===== config.mk =====
export PLATFORM = asap7
export DESIGN_NAME = uart_receiver
export DESIGN_NICKNAME = d
export VERILOG_FILES = /design/src/rtl/uart_receiver.sv
export SDC_FILE = /design/constraint.sdc
export NUM_CORES = 1
export LEC_CHECK = 0
export BUFFER_PORTS_ARGS = -buffer_cell BUFx2_ASAP7_75t_R
export CORE_UTILIZATION = 40
export CORNER = WC
export CTS_CLUSTER_DIAMETER = 5
export DETAILED_ROUTE_END_ITERATION = 10
export GPL_ROUTABILITY_DRIVEN = 0
export SKIP_CTS_REPAIR_TIMING = 1
export SYNTH_ARGS = -nofsm -noshare
export SYNTH_HDL_FRONTEND = slang
export SYNTH_SLANG_ARGS = --single-unit

===== constraint.sdc =====
# times in ps, capacitances in fF
create_clock -name clk_i -period 590 [get_ports clk_i]
set_input_delay 59 -clock clk_i [delete_from_list [all_inputs] [get_ports clk_i]]
set_output_delay 59 -clock clk_i [all_outputs]
set_load 2 [all_outputs]

===== src/rtl/uart_receiver.sv =====
// UART receive stage: 16x-oversampled deserialiser (5-8 data bits, optional parity, 1/2 stops)
// feeding a first-word-fall-through RX FIFO, plus line-held-low configuration request detection.
module uart_receiver #(
    parameter int RX_FIFO_DEPTH = 64,
    parameter int COUNT_1MS     = 50000
) (
    input  logic       clk_i,
    input  logic       rst_i,
    input  logic       enable_i,
    input  logic       ov_baud_rt_i,
    input  logic       rx_i,
    input  logic [1:0] data_width_i,
    input  logic [1:0] stop_bits_number_i,
    input  logic [1:0] parity_mode_i,
    input  logic       rx_fifo_read_i,
    output logic [7:0] rx_data_o,
    output logic       rx_parity_err_o,
    output logic       rx_frame_err_o,
    output logic       rx_fifo_empty_o,
    output logic       rx_fifo_full_o,
    output logic       rx_done_o,
    output logic       overrun_o,
    output logic       config_req_slv_o,
    output logic       rx_idle_o
);

    localparam int PTR_W = $clog2(RX_FIFO_DEPTH);
    localparam int CNT_W = $clog2(COUNT_1MS + 1);

    typedef enum logic [2:0] {
        ST_IDLE,
        ST_START,
        ST_DATA,
        ST_PARITY,
        ST_STOP,
        ST_BREAK
    } state_t;

    state_t            r_state, w_state_nx;
    logic              r_rx_meta, r_rx_s;
    logic [3:0]        r_cnt_br, w_cnt_br_nx;
    logic [2:0]        r_bits, w_bits_nx;
    logic [7:0]        r_shift, w_shift_nx;
    logic              r_par_err, w_par_err_nx;
    logic              r_frm_err, w_frm_err_nx;
    logic              r_stop_cnt, w_stop_cnt_nx;
    logic [1:0]        r_width, w_width_nx;
    logic              r_two_stop, w_two_stop_nx;
    logic              r_no_par, w_no_par_nx;
    logic              r_odd, w_odd_nx;
    logic [CNT_W-1:0]  r_cnt_1ms;
    logic [PTR_W:0]    r_wr_ptr, r_rd_ptr;
    logic [9:0]        r_mem [RX_FIFO_DEPTH];

    logic              w_done;
    logic              w_break_hit;
    logic              w_push;
    logic              w_pop;
    logic              w_full;
    logic              w_empty;
    logic [2:0]        w_last_idx;
    logic [9:0]        w_push_word;
    logic [9:0]        w_head;

    // Two-flop synchroniser (idle-high) and the continuous-low counter, which saturates
    // so the configuration request pulses only once per low period.
    always_ff @(posedge clk_i) begin
        if (rst_i) begin
            r_rx_meta <= 1'b1;
            r_rx_s    <= 1'b1;
            r_cnt_1ms <= '0;
        end else begin
            r_rx_meta <= rx_i;
            r_rx_s    <= r_rx_meta;
            if (r_rx_s)
                r_cnt_1ms <= '0;
            else if (r_cnt_1ms != CNT_W'(COUNT_1MS))
                r_cnt_1ms <= r_cnt_1ms + 1'b1;
        end
    end

    assign w_break_hit = !rst_i && !r_rx_s && (r_cnt_1ms == CNT_W'(COUNT_1MS - 1));
    assign w_last_idx  = {1'b0, r_width} + 3'd4;

    always_ff @(posedge clk_i) begin
        if (rst_i) begin
            r_state    <= ST_IDLE;
            r_cnt_br   <= '0;
            r_bits     <= '0;
            r_shift    <= '0;
            r_par_err  <= 1'b0;
            r_frm_err  <= 1'b0;
            r_stop_cnt <= 1'b0;
            r_width    <= '0;
            r_two_stop <= 1'b0;
            r_no_par   <= 1'b0;
            r_odd      <= 1'b0;
        end else begin
            r_state    <= w_state_nx;
            r_cnt_br   <= w_cnt_br_nx;
            r_bits     <= w_bits_nx;
            r_shift    <= w_shift_nx;
            r_par_err  <= w_par_err_nx;
            r_frm_err  <= w_frm_err_nx;
            r_stop_cnt <= w_stop_cnt_nx;
            r_width    <= w_width_nx;
            r_two_stop <= w_two_stop_nx;
            r_no_par   <= w_no_par_nx;
            r_odd      <= w_odd_nx;
        end
    end

    always_comb begin
        w_state_nx    = r_state;
        w_cnt_br_nx   = r_cnt_br;
        w_bits_nx     = r_bits;
        w_shift_nx    = r_shift;
        w_par_err_nx  = r_par_err;
        w_frm_err_nx  = r_frm_err;
        w_stop_cnt_nx = r_stop_cnt;
        w_width_nx    = r_width;
        w_two_stop_nx = r_two_stop;
        w_no_par_nx   = r_no_par;
        w_odd_nx      = r_odd;
        w_done        = 1'b0;

        case (r_state)
            ST_IDLE: begin
                if (!r_rx_s && enable_i) begin
                    w_state_nx  = ST_START;
                    w_cnt_br_nx = '0;
                end
            end
            ST_START: begin
                if (ov_baud_rt_i) begin
                    if (r_cnt_br == 4'd7) begin
                        if (r_rx_s) begin
                            w_state_nx = ST_IDLE;
                        end else begin
                            w_state_nx    = ST_DATA;
                            w_cnt_br_nx   = '0;
                            w_bits_nx     = '0;
                            w_shift_nx    = '0;
                            w_par_err_nx  = 1'b0;
                            w_frm_err_nx  = 1'b0;
                            w_stop_cnt_nx = 1'b0;
                            w_width_nx    = data_width_i;
                            w_two_stop_nx = (stop_bits_number_i == 2'b01);
                            w_no_par_nx   = parity_mode_i[1];
                            w_odd_nx      = parity_mode_i[0];
                        end
                    end else begin
                        w_cnt_br_nx = r_cnt_br + 1'b1;
                    end
                end
            end
            ST_DATA: begin
                if (ov_baud_rt_i) begin
                    w_cnt_br_nx = r_cnt_br + 1'b1;
                    if (r_cnt_br == 4'd15) begin
                        w_shift_nx[r_bits] = r_rx_s;
                        w_bits_nx          = r_bits + 1'b1;
                        if (r_bits == w_last_idx)
                            w_state_nx = r_no_par ? ST_STOP : ST_PARITY;
                    end
                end
            end
            ST_PARITY: begin
                if (ov_baud_rt_i) begin
                    w_cnt_br_nx = r_cnt_br + 1'b1;
                    if (r_cnt_br == 4'd15) begin
                        w_par_err_nx = (r_rx_s != ((^r_shift) ^ r_odd));
                        w_state_nx   = ST_STOP;
                    end
                end
            end
            ST_STOP: begin
                if (ov_baud_rt_i) begin
                    w_cnt_br_nx = r_cnt_br + 1'b1;
                    if (r_cnt_br == 4'd15) begin
                        if (!r_rx_s)
                            w_frm_err_nx = 1'b1;
                        if (r_two_stop && !r_stop_cnt) begin
                            w_stop_cnt_nx = 1'b1;
                        end else begin
                            w_done     = 1'b1;
                            w_state_nx = ST_IDLE;
                        end
                    end
                end
            end
            ST_BREAK: begin
                if (r_rx_s)
                    w_state_nx = ST_IDLE;
            end
            default: w_state_nx = ST_IDLE;
        endcase

        // A config request abandons whatever frame is in flight.
        if (w_break_hit) begin
            w_state_nx = ST_BREAK;
            w_done     = 1'b0;
        end
        if (rst_i)
            w_done = 1'b0;
    end

    assign w_push_word = {w_frm_err_nx, r_par_err, r_shift};

    // FWFT FIFO; pointers carry one extra wrap bit to separate full from empty.
    assign w_empty = (r_wr_ptr == r_rd_ptr);
    assign w_full  = (r_wr_ptr[PTR_W] != r_rd_ptr[PTR_W]) &&
                     (r_wr_ptr[PTR_W-1:0] == r_rd_ptr[PTR_W-1:0]);
    assign w_pop   = rx_fifo_read_i && !w_empty;
    assign w_push  = w_done && (!w_full || w_pop);

    always_ff @(posedge clk_i) begin
        if (rst_i) begin
            r_wr_ptr <= '0;
            r_rd_ptr <= '0;
        end else begin
            if (w_push)
                r_wr_ptr <= r_wr_ptr + 1'b1;
            if (w_pop)
                r_rd_ptr <= r_rd_ptr + 1'b1;
        end
    end

    always_ff @(posedge clk_i) begin
        if (w_push && !rst_i)
            r_mem[r_wr_ptr[PTR_W-1:0]] <= w_push_word;
    end

    assign w_head           = r_mem[r_rd_ptr[PTR_W-1:0]];
    assign rx_data_o        = w_empty ? 8'h00 : w_head[7:0];
    assign rx_parity_err_o  = w_empty ? 1'b0  : w_head[8];
    assign rx_frame_err_o   = w_empty ? 1'b0  : w_head[9];
    assign rx_fifo_empty_o  = w_empty;
    assign rx_fifo_full_o   = w_full;
    assign rx_done_o        = w_done;
    assign overrun_o        = w_done && w_full && !w_pop;
    assign config_req_slv_o = w_break_hit;
    assign rx_idle_o        = (r_state == ST_IDLE);

endmodule

==> results.toml, run 1 <==
[outcome]
status = "complete, but fails checks"
failing_checks = "negative setup slack"

[sta]
rsz0062_at_grt = "yes"
fmax_mhz = 1300
worst_slew_margin_rel_pct = 11.7
finalHoldViolations = 0
finalSetupViolations = 10
period_minus_slack_ps = 769
max_slew.worst_pin.slew_ps = 283
final_min_period_over_clock_period_pct = 130
clock_skew_ps = 19.6
post_route_worst_setup_slack_ps = -179
drv_slew = 0

[placement]
placed_cells = 3973
detailed_place.area_sq_um = 506
dp_hpwl_um = 8470
port-buffer-count = 27

[global_route]
grt_use_total_pct = 10.7
grt_first_pass_wirelength_um = 18500
globalRouteOverflowTotal = 0
grt_start_max_net_pins = 44
vias_in_the_first_global_route = 30178

[floorplanning]
effective_utilization_at_floorplan_pct = 40.3
die_y_um = 37.6
fp.dieArea_sq_mm = 0.00141
coreArea_sq_mm = 0.00125
pin_count = 28
rows = 131
dieWidth_um = 37.6

[power]
sw_frac_of_total_pct = 21.5
internal_power_mw = 2.33
share_seq_of_total_power_pct = 37.7
clkPwrFrac_pct = 60.8
pwrdens_mw_per_mm2 = 5240
ir_worst_vdd_v = 0.00262
power.combinational.fraction_pct = 1.5
power_switching_mw = 0.642
leakagePower_nw = 8640

[critical_path]
cp-start-kind = "register"
path_class = "register to output port"
worstRegToRegCells = 9
setup.worst_path.end_class = "output port"
r2r_end = "r_mem[26][0]"
cp.required_ps = 531
r2r-start = "r_wr_ptr[3]"
r2r_slack_ps = 2
worstPathArrival_ps = 710
cp_max_fo = 13

[clock_network]
tritoncts.num_buffers = 105
path_clk_slew_ps = 18
numClockSinks = 704
clock_latency_ps = 163
clockRootBuffer = "BUFx8_ASAP7_75t_R"
cts_tree = "built"
cts_max_path_buffers = 3
cts_htree_levels = 3

[yosys]
ys_ff_latch = 704
ys.warnings.count = 1
netlist_area_sq_um = 506
post-synth-top-area-fraction_pct = 40.6
syn-mean-instance-area_sq_um = 0.133
synth_top_area_cell = "DFFHQNx1_ASAP7_75t_R"
postSynth.asyncResetShare_pct = 0
synth_top_flop_cell = "DFFHQNx1_ASAP7_75t_R"
post_synthesis_cells = 3812
yosys-top-cells-area = "DFFHQNx1_ASAP7_75t_R (41%), AOI21x1_ASAP7_75t_R (14%), NAND2x1_ASAP7_75t_R (10%)"
synth_sequential_area_ratio_pct = 40.6
syn-num-nets = 3824
synthDistinctLibCells = 40

[route]
drt_first_iter_violations = 935
route.final.wire_length_um = 13500
num_vias = 35868
drtPass1Iterations = 6
antenna_left = 0
route.detailed.vias_per_inst = 8.44
detail_routed_net_length_per_standard_cell_um = 3.17
drc = 0

[finish]
insertedDiodeCount = 0
post_route_cells_drive_above_1_share_pct = 38.5
post_layout_nonfiller_instances = 4251
postLayoutCellArea_sq_um = 569
areaGrowthSynthToFinish_pct = 12.5
design.final.nets = 3843

[worst_hold_path]
min-delay-start = "rx_fifo_read_i"
min_delay_path_depth = 5
holdCritPathClass = "input port to register"

[flow_run]
max_cap_violations = 0
-- layout by cell type (no fill, tap or decap), types with 15 or more instances in the layout --
| cell type | count |
|---|---|
| XNOR2x2_ASAP7_75t_R | 15 |
| AND3x2_ASAP7_75t_R | 32 |
| BUFx2_ASAP7_75t_R | 126 |
| OR4x1_ASAP7_75t_R | 91 |
| OR3x1_ASAP7_75t_R | 37 |
| AOI21x1_ASAP7_75t_R | 593 |
| NOR2x2_ASAP7_75t_R | 19 |
| AND2x2_ASAP7_75t_R | 533 |
| NAND2x1_ASAP7_75t_R | 586 |
| OA21x2_ASAP7_75t_R | 71 |
| AO21x1_ASAP7_75t_R | 28 |
| BUFx3_ASAP7_75t_R | 39 |
| OR5x1_ASAP7_75t_R | 53 |
| OAI21x1_ASAP7_75t_R | 15 |
| BUFx16f_ASAP7_75t_R | 97 |
| DFFHQNx1_ASAP7_75t_R | 694 |
| AO33x2_ASAP7_75t_R | 80 |
| BUFx12f_ASAP7_75t_R | 25 |
| AND2x4_ASAP7_75t_R | 56 |
| AND3x1_ASAP7_75t_R | 52 |
| AND4x1_ASAP7_75t_R | 28 |
| BUFx6f_ASAP7_75t_R | 44 |
| OR5x2_ASAP7_75t_R | 42 |
| NOR2x1_ASAP7_75t_R | 19 |
| INVx1_ASAP7_75t_R | 194 |
| OA211x2_ASAP7_75t_R | 170 |
-- layer usage --
layer	global-route usage (%)	wire [um]
M2	26.5	5430
M3	21.3	6560
M4	2.49	1250
M5	1.68	241
M6	0	0
M7	0	0
-- state kept, by name, summed over array words and instances, names as in the netlist, named ones only --
signal	cells
r_rx_meta	1
r_odd	1
r_par_err	1
r_cnt_1ms	16
r_wr_ptr	7
r_cnt_br	4
r_shift	8
r_rx_s	1
r_mem	640
r_width	2
r_state	3
r_frm_err	1
r_bits	3
r_two_stop	1
r_rd_ptr	7
r_no_par	1
r_stop_cnt	1
-- metrics by stage --
step                hold WS, ps  util, %  total power [mW]  setup TNS, ps  setup WS, ps
floorplan                  67.4        -              1.19              0          68.5
global placement           68.0     40.3              1.19          -33.5         -9.03
detailed placement         69.7     40.3              1.19          -37.1         -7.93
CTS                       -78.8     44.2              2.99          -2335          -191
global route               1.00     45.3              3.04          -1848          -192
finish                     13.8     45.3              2.98          -1683          -179
-- critical path: stages, from the launching register on --
cell                  delay [ps]
DFFHQNx3_ASAP7_75t_R         126
BUFx6f_ASAP7_75t_R            43
INVx6_ASAP7_75t_R             22
BUFx6f_ASAP7_75t_R            43
NAND2x1_ASAP7_75t_R           20
AO33x2_ASAP7_75t_R            64
OR4x1_ASAP7_75t_R             78
AND5x1_ASAP7_75t_R            62
AO21x1_ASAP7_75t_R            42
BUFx2_ASAP7_75t_R             35
-- cell usage after synthesis, types with 14 or more instances --
cell                  number
AND2x2_ASAP7_75t_R       535
AND2x4_ASAP7_75t_R        54
AND3x1_ASAP7_75t_R        84
AND4x1_ASAP7_75t_R        29
AND5x1_ASAP7_75t_R        15
AO21x1_ASAP7_75t_R        28
AO33x2_ASAP7_75t_R        80
AOI21x1_ASAP7_75t_R      593
BUFx2_ASAP7_75t_R        234
BUFx3_ASAP7_75t_R        111
DFFHQNx1_ASAP7_75t_R     704
INVx1_ASAP7_75t_R        196
NAND2x1_ASAP7_75t_R      587
NOR2x1_ASAP7_75t_R        25
OA211x2_ASAP7_75t_R      170
OA21x2_ASAP7_75t_R        71
OAI21x1_ASAP7_75t_R       15
OR2x2_ASAP7_75t_R         14
OR3x1_ASAP7_75t_R         41
OR4x1_ASAP7_75t_R         91
OR5x1_ASAP7_75t_R         68
XNOR2x2_ASAP7_75t_R       15
-- how the worst max path moves through the flow --
stage             start         endpoint  slack [ps]
2_1_floorplan  register   rx_frame_err_o          68
3_3_place_gp   register     rx_data_o[7]          -9
3_5_place_dp   register   rx_frame_err_o          -8
4_1_cts        register   rx_frame_err_o        -191
5_1_grt        register  rx_parity_err_o        -192
6_report       register     rx_data_o[5]        -179
-- power groups by stage --
stage          Combinational [mW]  Sequential (mW)  Clock, mW
6_report                   0.0444             1.12       1.81
5_1_grt                    0.0462             1.12       1.87
4_1_cts                    0.0402             1.12       1.82
3_5_place_dp               0.0401             1.15          0
3_3_place_gp               0.0401             1.15          0
2_1_floorplan              0.0366             1.15          0
-- cell type report --
class | count | area (sq um)
Fill cell | 6020 | 686
Multi-Input combinational cell | 2578 | 268
Sequential cell | 704 | 206
Clock buffer | 146 | 40.8
Timing Repair Buffer | 243 | 27.5
Tap cell | 328 | 9.56
Inverter | 198 | 8.79
Clock inverter | 53 | 8.46
Timing Repair inverter | 1 | 0.117
-- kinds of logic after synthesis --
family	Yosys count	share of synthesized area (%)
buf+inv	557	7.41
simple gates	1563	28.8
xor+xnor	21	0.669
flops	704	40.6
compound gates	967	22.5
(Power assumes the default switching activity.)
==> inputs of run 2 (changes only) <==
--- a/config.mk
+++ b/config.mk
@@ -5,11 +5,11 @@
 export SDC_FILE = /design/constraint.sdc
 export NUM_CORES = 1
 export LEC_CHECK = 0
-export BUFFER_PORTS_ARGS = -buffer_cell BUFx2_ASAP7_75t_R
 export CORE_UTILIZATION = 40
 export CORNER = WC
 export CTS_CLUSTER_DIAMETER = 5
 export DETAILED_ROUTE_END_ITERATION = 10
+export DONT_BUFFER_PORTS = 1
 export GPL_ROUTABILITY_DRIVEN = 0
 export SKIP_CTS_REPAIR_TIMING = 1
 export SYNTH_ARGS = -nofsm -noshare
==> run 2 against run 1 <==
Net effect:
- the flow finishes with violations (max-slew violations, negative setup slack)
- register-to-register slack better by 5 ps
- flip-flop and latch count stayed put
- via count is 3.0% lower
==> results.toml, run 2 (same netlist as run 1, synthesis figures left out) <==
[clock_network]
numClockSinks = 704
cts_htree_levels = 3
cts_tree = "built"
clockRootBuffer = "BUFx8_ASAP7_75t_R"
path_clk_slew_ps = 18
cts_max_path_buffers = 3
tritoncts.num_buffers = 111
clock_latency_ps = 168

[route]
drt_first_iter_violations = 711
antenna_left = 0
detail_routed_net_length_per_standard_cell_um = 2.99
drtPass1Iterations = 4
route.detailed.vias_per_inst = 8.28
wl_m2_um = 5150
num_vias = 34803
drc = 0
detailroute.wirelength.m4_um = 1260
route.final.wire_length_um = 12600
m3WireLength_um = 5860

[sta]
max_slew.worst_pin.slew_ps = 339
finalSetupViolations = 10
worst_slew_margin_rel_pct = -5.89
final_min_period_over_clock_period_pct = 126
period_minus_slack_ps = 746
fmax_mhz = 1340
finalHoldViolations = 0
post_route_worst_setup_slack_ps = -156
drv_slew = 13
rsz0062_at_grt = "yes"
holdWs_ps = 13.9
clock_skew_ps = 21.8

[critical_path]
cp.required_ps = 531
worstPathArrival_ps = 687
r2r_slack_ps = 7
cpMaxStageDelayCell = "DFFHQNx3_ASAP7_75t_R"
worstPathCellList = "BUFx4f -> BUFx10 -> NAND2x1 -> OA211x2 -> OR4x1 -> AND4x1 -> AO22x1"
r2r-start = "r_wr_ptr[3]"
path_class = "register to output port"
cp-start-kind = "register"
cpLargestDelayFamily = "simple AND/OR/NAND/NOR gates"
worstRegToRegCells = 6
setup.worst_path.end_class = "output port"
critical_path_buf_inv_count = 2
cp_max_fo = 32
r2r_end = "r_mem[38][0]"
cpPeakStageDelay_ps = 109

[floorplanning]
rows = 131
fp.dieArea_sq_mm = 0.00141
effective_utilization_at_floorplan_pct = 40.3
die_y_um = 37.6
dieWidth_um = 37.6
coreArea_sq_mm = 0.00125
pin_count = 28

[placement]
detailed_place.area_sq_um = 502
dp_hpwl_um = 8210
detailedPlace.worstSlack_ps = -0.510
port-buffer-count = 0
placed_cells = 3933

[finish]
post_route_cells_drive_above_1_share_pct = 36.7
mostFrequentLayoutCell = "DFFHQNx1_ASAP7_75t_R"
number_of_flip_flops_in_the_largest_register = 640
postLayoutCellArea_sq_um = 566
areaGrowthSynthToFinish_pct = 11.9
post_layout_nonfiller_instances = 4202
commonest_cells_after_routing_fill_and_taps_aside = "DFFHQNx1_ASAP7_75t_R (694), AOI21x1_ASAP7_75t_R (593), NAND2x1_ASAP7_75t_R (587), AND2x2_ASAP7_75t_R (534), INVx1_ASAP7_75t_R (193)"
insertedDiodeCount = 0
design.final.nets = 3791

[power]
ir_worst_vdd_v = 0.00315
leakagePower_nw = 8520
pwrdens_mw_per_mm2 = 5800

[worst_hold_path]
min-delay-start = "rst_i"
holdCritPathClass = "input port to register"
hold_end = "r_stop_cnt"
min_delay_path_depth = 6

[flow_run]
max_cap_violations = 0

[global_route]
vias_in_the_first_global_route = 29872
grt_start_max_net_pins = 50
grt_first_pass_wirelength_um = 18100
globalRouteOverflowTotal = 0
grt_use_total_pct = 10.4

[outcome]
status = "complete, but fails checks"
failing_checks = "max-slew violations, negative setup slack"
run 2: worst max path at each step:
stage,start,endpoint,cells after the start
2_1_floorplan,register,rx_frame_err_o,9
3_3_place_gp,register,rx_data_o[2],8
3_5_place_dp,register,rx_data_o[2],8
4_1_cts,register,rx_data_o[2],8
5_1_grt,register,rx_data_o[2],7
6_report,register,rx_data_o[6],7
run 2: layout make-up:
class                      instances  area, sq um
clock buffer                     172         51.2
clock inverter                    36         5.15
fill                            5924          689
inverter                         198         8.81
multi-input combinational       2555          264
sequential                       704          206
tap                              328         9.56
timing repair buffer             209         21.3
run 2: stage by stage:
step	total power, mW	TNS, ps	util [%]
after CTS	3.29	-2144	44.5
after global placement	1.19	0	40.0
after global routing	3.34	-1730	45.1
final	3.28	-1506	45.1
after detailed placement	1.19	-0.510	40.0
after floorplan	1.19	0	-
run 2: worst reg2reg max path, delay by kind of cell (launching register included):
| family | cells | stage delay [ps] |
|---|---|---|
| flip-flops | 1 | 94 |
| buffers and inverters | 2 | 130 |
| AND/OR/NAND/NOR | 3 | 298 |
| AO/OA/AOI/OAI | 1 | 18 |
run 2: power breakdown:
part | internal (mW) | switching, mW
Clock | 1.49 | 0.618
Combinational | 0.0157 | 0.0227
Sequential | 1.12 | 0.00117
run 2: per-layer routing:
layer / global-route usage [%] / share of wire [%] / vias up
M7: 0 / 0 / -
M6: 0 / 0 / 0
M5: 2.03 / 2.4 / 2
M4: 2.78 / 10 / 228
M3: 20.0 / 47 / 1981
M2: 26.1 / 41 / 19667
M1: - / - / 12925
==> inputs of run 3 (changes only) <==
--- a/config.mk
+++ b/config.mk
@@ -5,6 +5,7 @@
 export SDC_FILE = /design/constraint.sdc
 export NUM_CORES = 1
 export LEC_CHECK = 0
+export ABC_AREA = 1
 export CORE_UTILIZATION = 40
 export CORNER = WC
 export CTS_CLUSTER_DIAMETER = 5
==> run 3 against run 2 <==
Net effect:
- the run ends with negative setup slack unresolved
- via count rose by 28%
- register-to-register slack improved by 4 ps
- first-iteration DRC count fell by 21%
- synthesized cell count rose by 37%
- combinational power rose by 130%
- clock power rose by 12%
- sequential share of layout area fell by 8.5 points
- critical path depth rose by 3
- die area rose by 29%
- clock skew fell by 5.2 ps
- final area rose by 30%
- fmax rose by 3.5%
- critical path type unchanged
- largest cell class unchanged
- largest power group unchanged
==> results.toml, run 3 <==
[outcome]
failing_checks = "negative setup slack"
status = "complete, but fails checks"

[yosys]
ys_ff_latch = 704
synth_top_flop_cell = "DFFHQNx1_ASAP7_75t_R"
synth_common_cells = "OAI21x1_ASAP7_75t_R (968), NAND2x1_ASAP7_75t_R (878), INVx1_ASAP7_75t_R (719)"
synth_top_area_cell = "DFFHQNx1_ASAP7_75t_R"
netlist_area_sq_um = 659
post_synthesis_cells = 5220
synthDistinctLibCells = 36
postSynth.asyncResetShare_pct = 0
yosys-top-cells-area = "DFFHQNx1_ASAP7_75t_R (31%), OAI21x1_ASAP7_75t_R (17%), NAND3x1_ASAP7_75t_R (16%)"
ys.warnings.count = 1
syn-num-nets = 5232
synth_sequential_area_ratio_pct = 31.1
yosysMostFrequentCell = "OAI21x1_ASAP7_75t_R"
post-synth-top-area-fraction_pct = 31.1
syn-mean-instance-area_sq_um = 0.126

[clock_network]
clockRootBuffer = "BUFx8_ASAP7_75t_R"
tritoncts.num_buffers = 136
cts_htree_levels = 4
path_clk_slew_ps = 15
cts_tree = "built"
cts_max_path_buffers = 3
clock_latency_ps = 169
numClockSinks = 704

[placement]
detailedPlace.worstSlack_ps = 18.2
dp_hpwl_um = 10200
port-buffer-count = 0
detailed_place.area_sq_um = 665

[critical_path]
critical_path_cell_count = 10
cp.required_ps = 531
worstPathArrival_ps = 661
cpPeakStageDelay_ps = 111
critical_path_buf_inv_count = 3
path_class = "register to output port"
cpLargestDelayFamily = "compound AO/OA/AOI/OAI gates"
cp_max_fo = 24
worstPathCellList = "BUFx3 -> BUFx12f -> BUFx6f -> OA21x2 -> NAND2x1 -> AOI21x1 -> OAI21x1 -> AOI21x1 -> OAI21x1 -> AOI21x1"
cp-start-kind = "register"
critical-path-top-cell-by-count = "AOI21x1_ASAP7_75t_R"
setup.worst_path.end_class = "output port"
cpMaxStageDelayCell = "DFFHQNx3_ASAP7_75t_R"
worstRegToRegCells = 10

[finish]
mostFrequentLayoutCell = "OAI21x1_ASAP7_75t_R"
commonest_cells_after_routing_fill_and_taps_aside = "OAI21x1_ASAP7_75t_R (968), NAND2x1_ASAP7_75t_R (878), DFFHQNx1_ASAP7_75t_R (700), INVx1_ASAP7_75t_R (695), NAND3x1_ASAP7_75t_R (647)"
design.final.nets = 5260
insertedDiodeCount = 0
number_of_flip_flops_in_the_largest_register = 640
finalCoreUtilization_pct = 44.9
post_route_cells_drive_above_1_share_pct = 15.5
postLayoutCellArea_sq_um = 737
areaGrowthSynthToFinish_pct = 11.8

[power]
ir_worst_vdd_v = 0.00284
leakagePower_nw = 9520
pwrdens_mw_per_mm2 = 4880

[floorplanning]
dieWidth_um = 42.6
effective_utilization_at_floorplan_pct = 40.1
pin_count = 28
die_y_um = 42.6
fp.dieArea_sq_mm = 0.00181
rows = 150
coreArea_sq_mm = 0.00164

[route]
route.detailed.vias_per_inst = 7.78
route.final.wire_length_um = 15900
drc = 0
drt_first_iter_violations = 563
antenna_left = 0
num_vias = 44545
detail_routed_net_length_per_standard_cell_um = 2.77
drtPass1Iterations = 5

[worst_hold_path]
min_delay_path_depth = 3
holdCritPathClass = "input port to register"

[sta]
fmax_mhz = 1390
clock_skew_ps = 16.7
holdWs_ps = 12.0
max_slew.worst_pin.slew_ps = 276
finalHoldViolations = 0
worst_slew_margin_rel_pct = 13.7
rsz0062_at_grt = "yes"
final_min_period_over_clock_period_pct = 122
period_minus_slack_ps = 720
finalSetupViolations = 10
drv_slew = 0
post_route_worst_setup_slack_ps = -130

[global_route]
grt_use_total_pct = 10.4
grt_first_pass_wirelength_um = 23500
globalRouteOverflowTotal = 0
grt_start_max_net_pins = 56
vias_in_the_first_global_route = 39658

[flow_run]
max_cap_violations = 0
-- run 3: changes by cell type in the layout (fill, tap and decap cells not counted), moves of 89 or more --
cell                 change
OAI21x1_ASAP7_75t_R    +953
NAND3x1_ASAP7_75t_R    +645
AND2x2_ASAP7_75t_R     -518
INVx1_ASAP7_75t_R      +502
NAND2x1_ASAP7_75t_R    +291
AOI21x1_ASAP7_75t_R    -199
OA211x2_ASAP7_75t_R    -167
OR4x1_ASAP7_75t_R       -89
-- run 3: metrics by stage --
stage	cells	TNS, ps	power [mW]
global placement	5424	0	1.26
floorplan	5220	0	1.25
detailed placement	5424	0	1.26
global route	5728	-2335	3.67
finish	5728	-1212	3.60
CTS	5666	-1611	3.61
-- run 3: logic make-up (layout without fill, tap and decap cells) --
kind of cell / count (synthesis) / in the layout / synth area share [%]
buf+inv: 1203 / 1335 / 10.7
xor+xnor: 24 / 24 / 0.584
flops: 704 / 704 / 31.1
simple gates: 1725 / 1725 / 30.5
compound gates: 1564 / 1564 / 27.1
-- run 3: layer usage --
metal / GRT usage [%] / vias up / wire length, um
M1: - / 16926 / -
M2: 25.5 / 25443 / 6450
M3: 21.3 / 1932 / 7930
M4: 2.03 / 239 / 1230
M5: 1.51 / 5 / 237
M6: 0 / 0 / 9
M7: 0 / - / 0
-- run 3: path summary, 6_finish.rpt --
kind                     start            to  slack, ps
setup / recovery      register  rx_data_o[3]       -130
hold / removal           rst_i    r_shift[0]         12
setup reg to reg  r_cnt_1ms[3]  r_mem[25][5]         11
hold reg to reg      r_rx_meta        r_rx_s         73
-- run 3: area by class of cell --
| class | instances | area, sq um |
|---|---|---|
| Clock buffer | 224 | 61.1 |
| Timing Repair Buffer | 372 | 40.6 |
| Sequential cell | 704 | 205 |
| Clock inverter | 18 | 2.61 |
| Tap cell | 376 | 11.0 |
| Inverter | 721 | 32.5 |
| Multi-Input combinational cell | 3313 | 384 |
| Fill cell | 7972 | 905 |
-- run 3: where the power goes --
group	internal [mW]	switching, mW	total, mW
Combinational	0.0360	0.0591	0.101
Clock	1.71	0.653	2.36
Sequential	1.13	0.00396	1.14
-- run 3: worst min-delay path: cells and delay by family --
kind,cells,cell delay (ps)
AOI/OAI and AO/OA,1,31
buffers and inverters,2,105
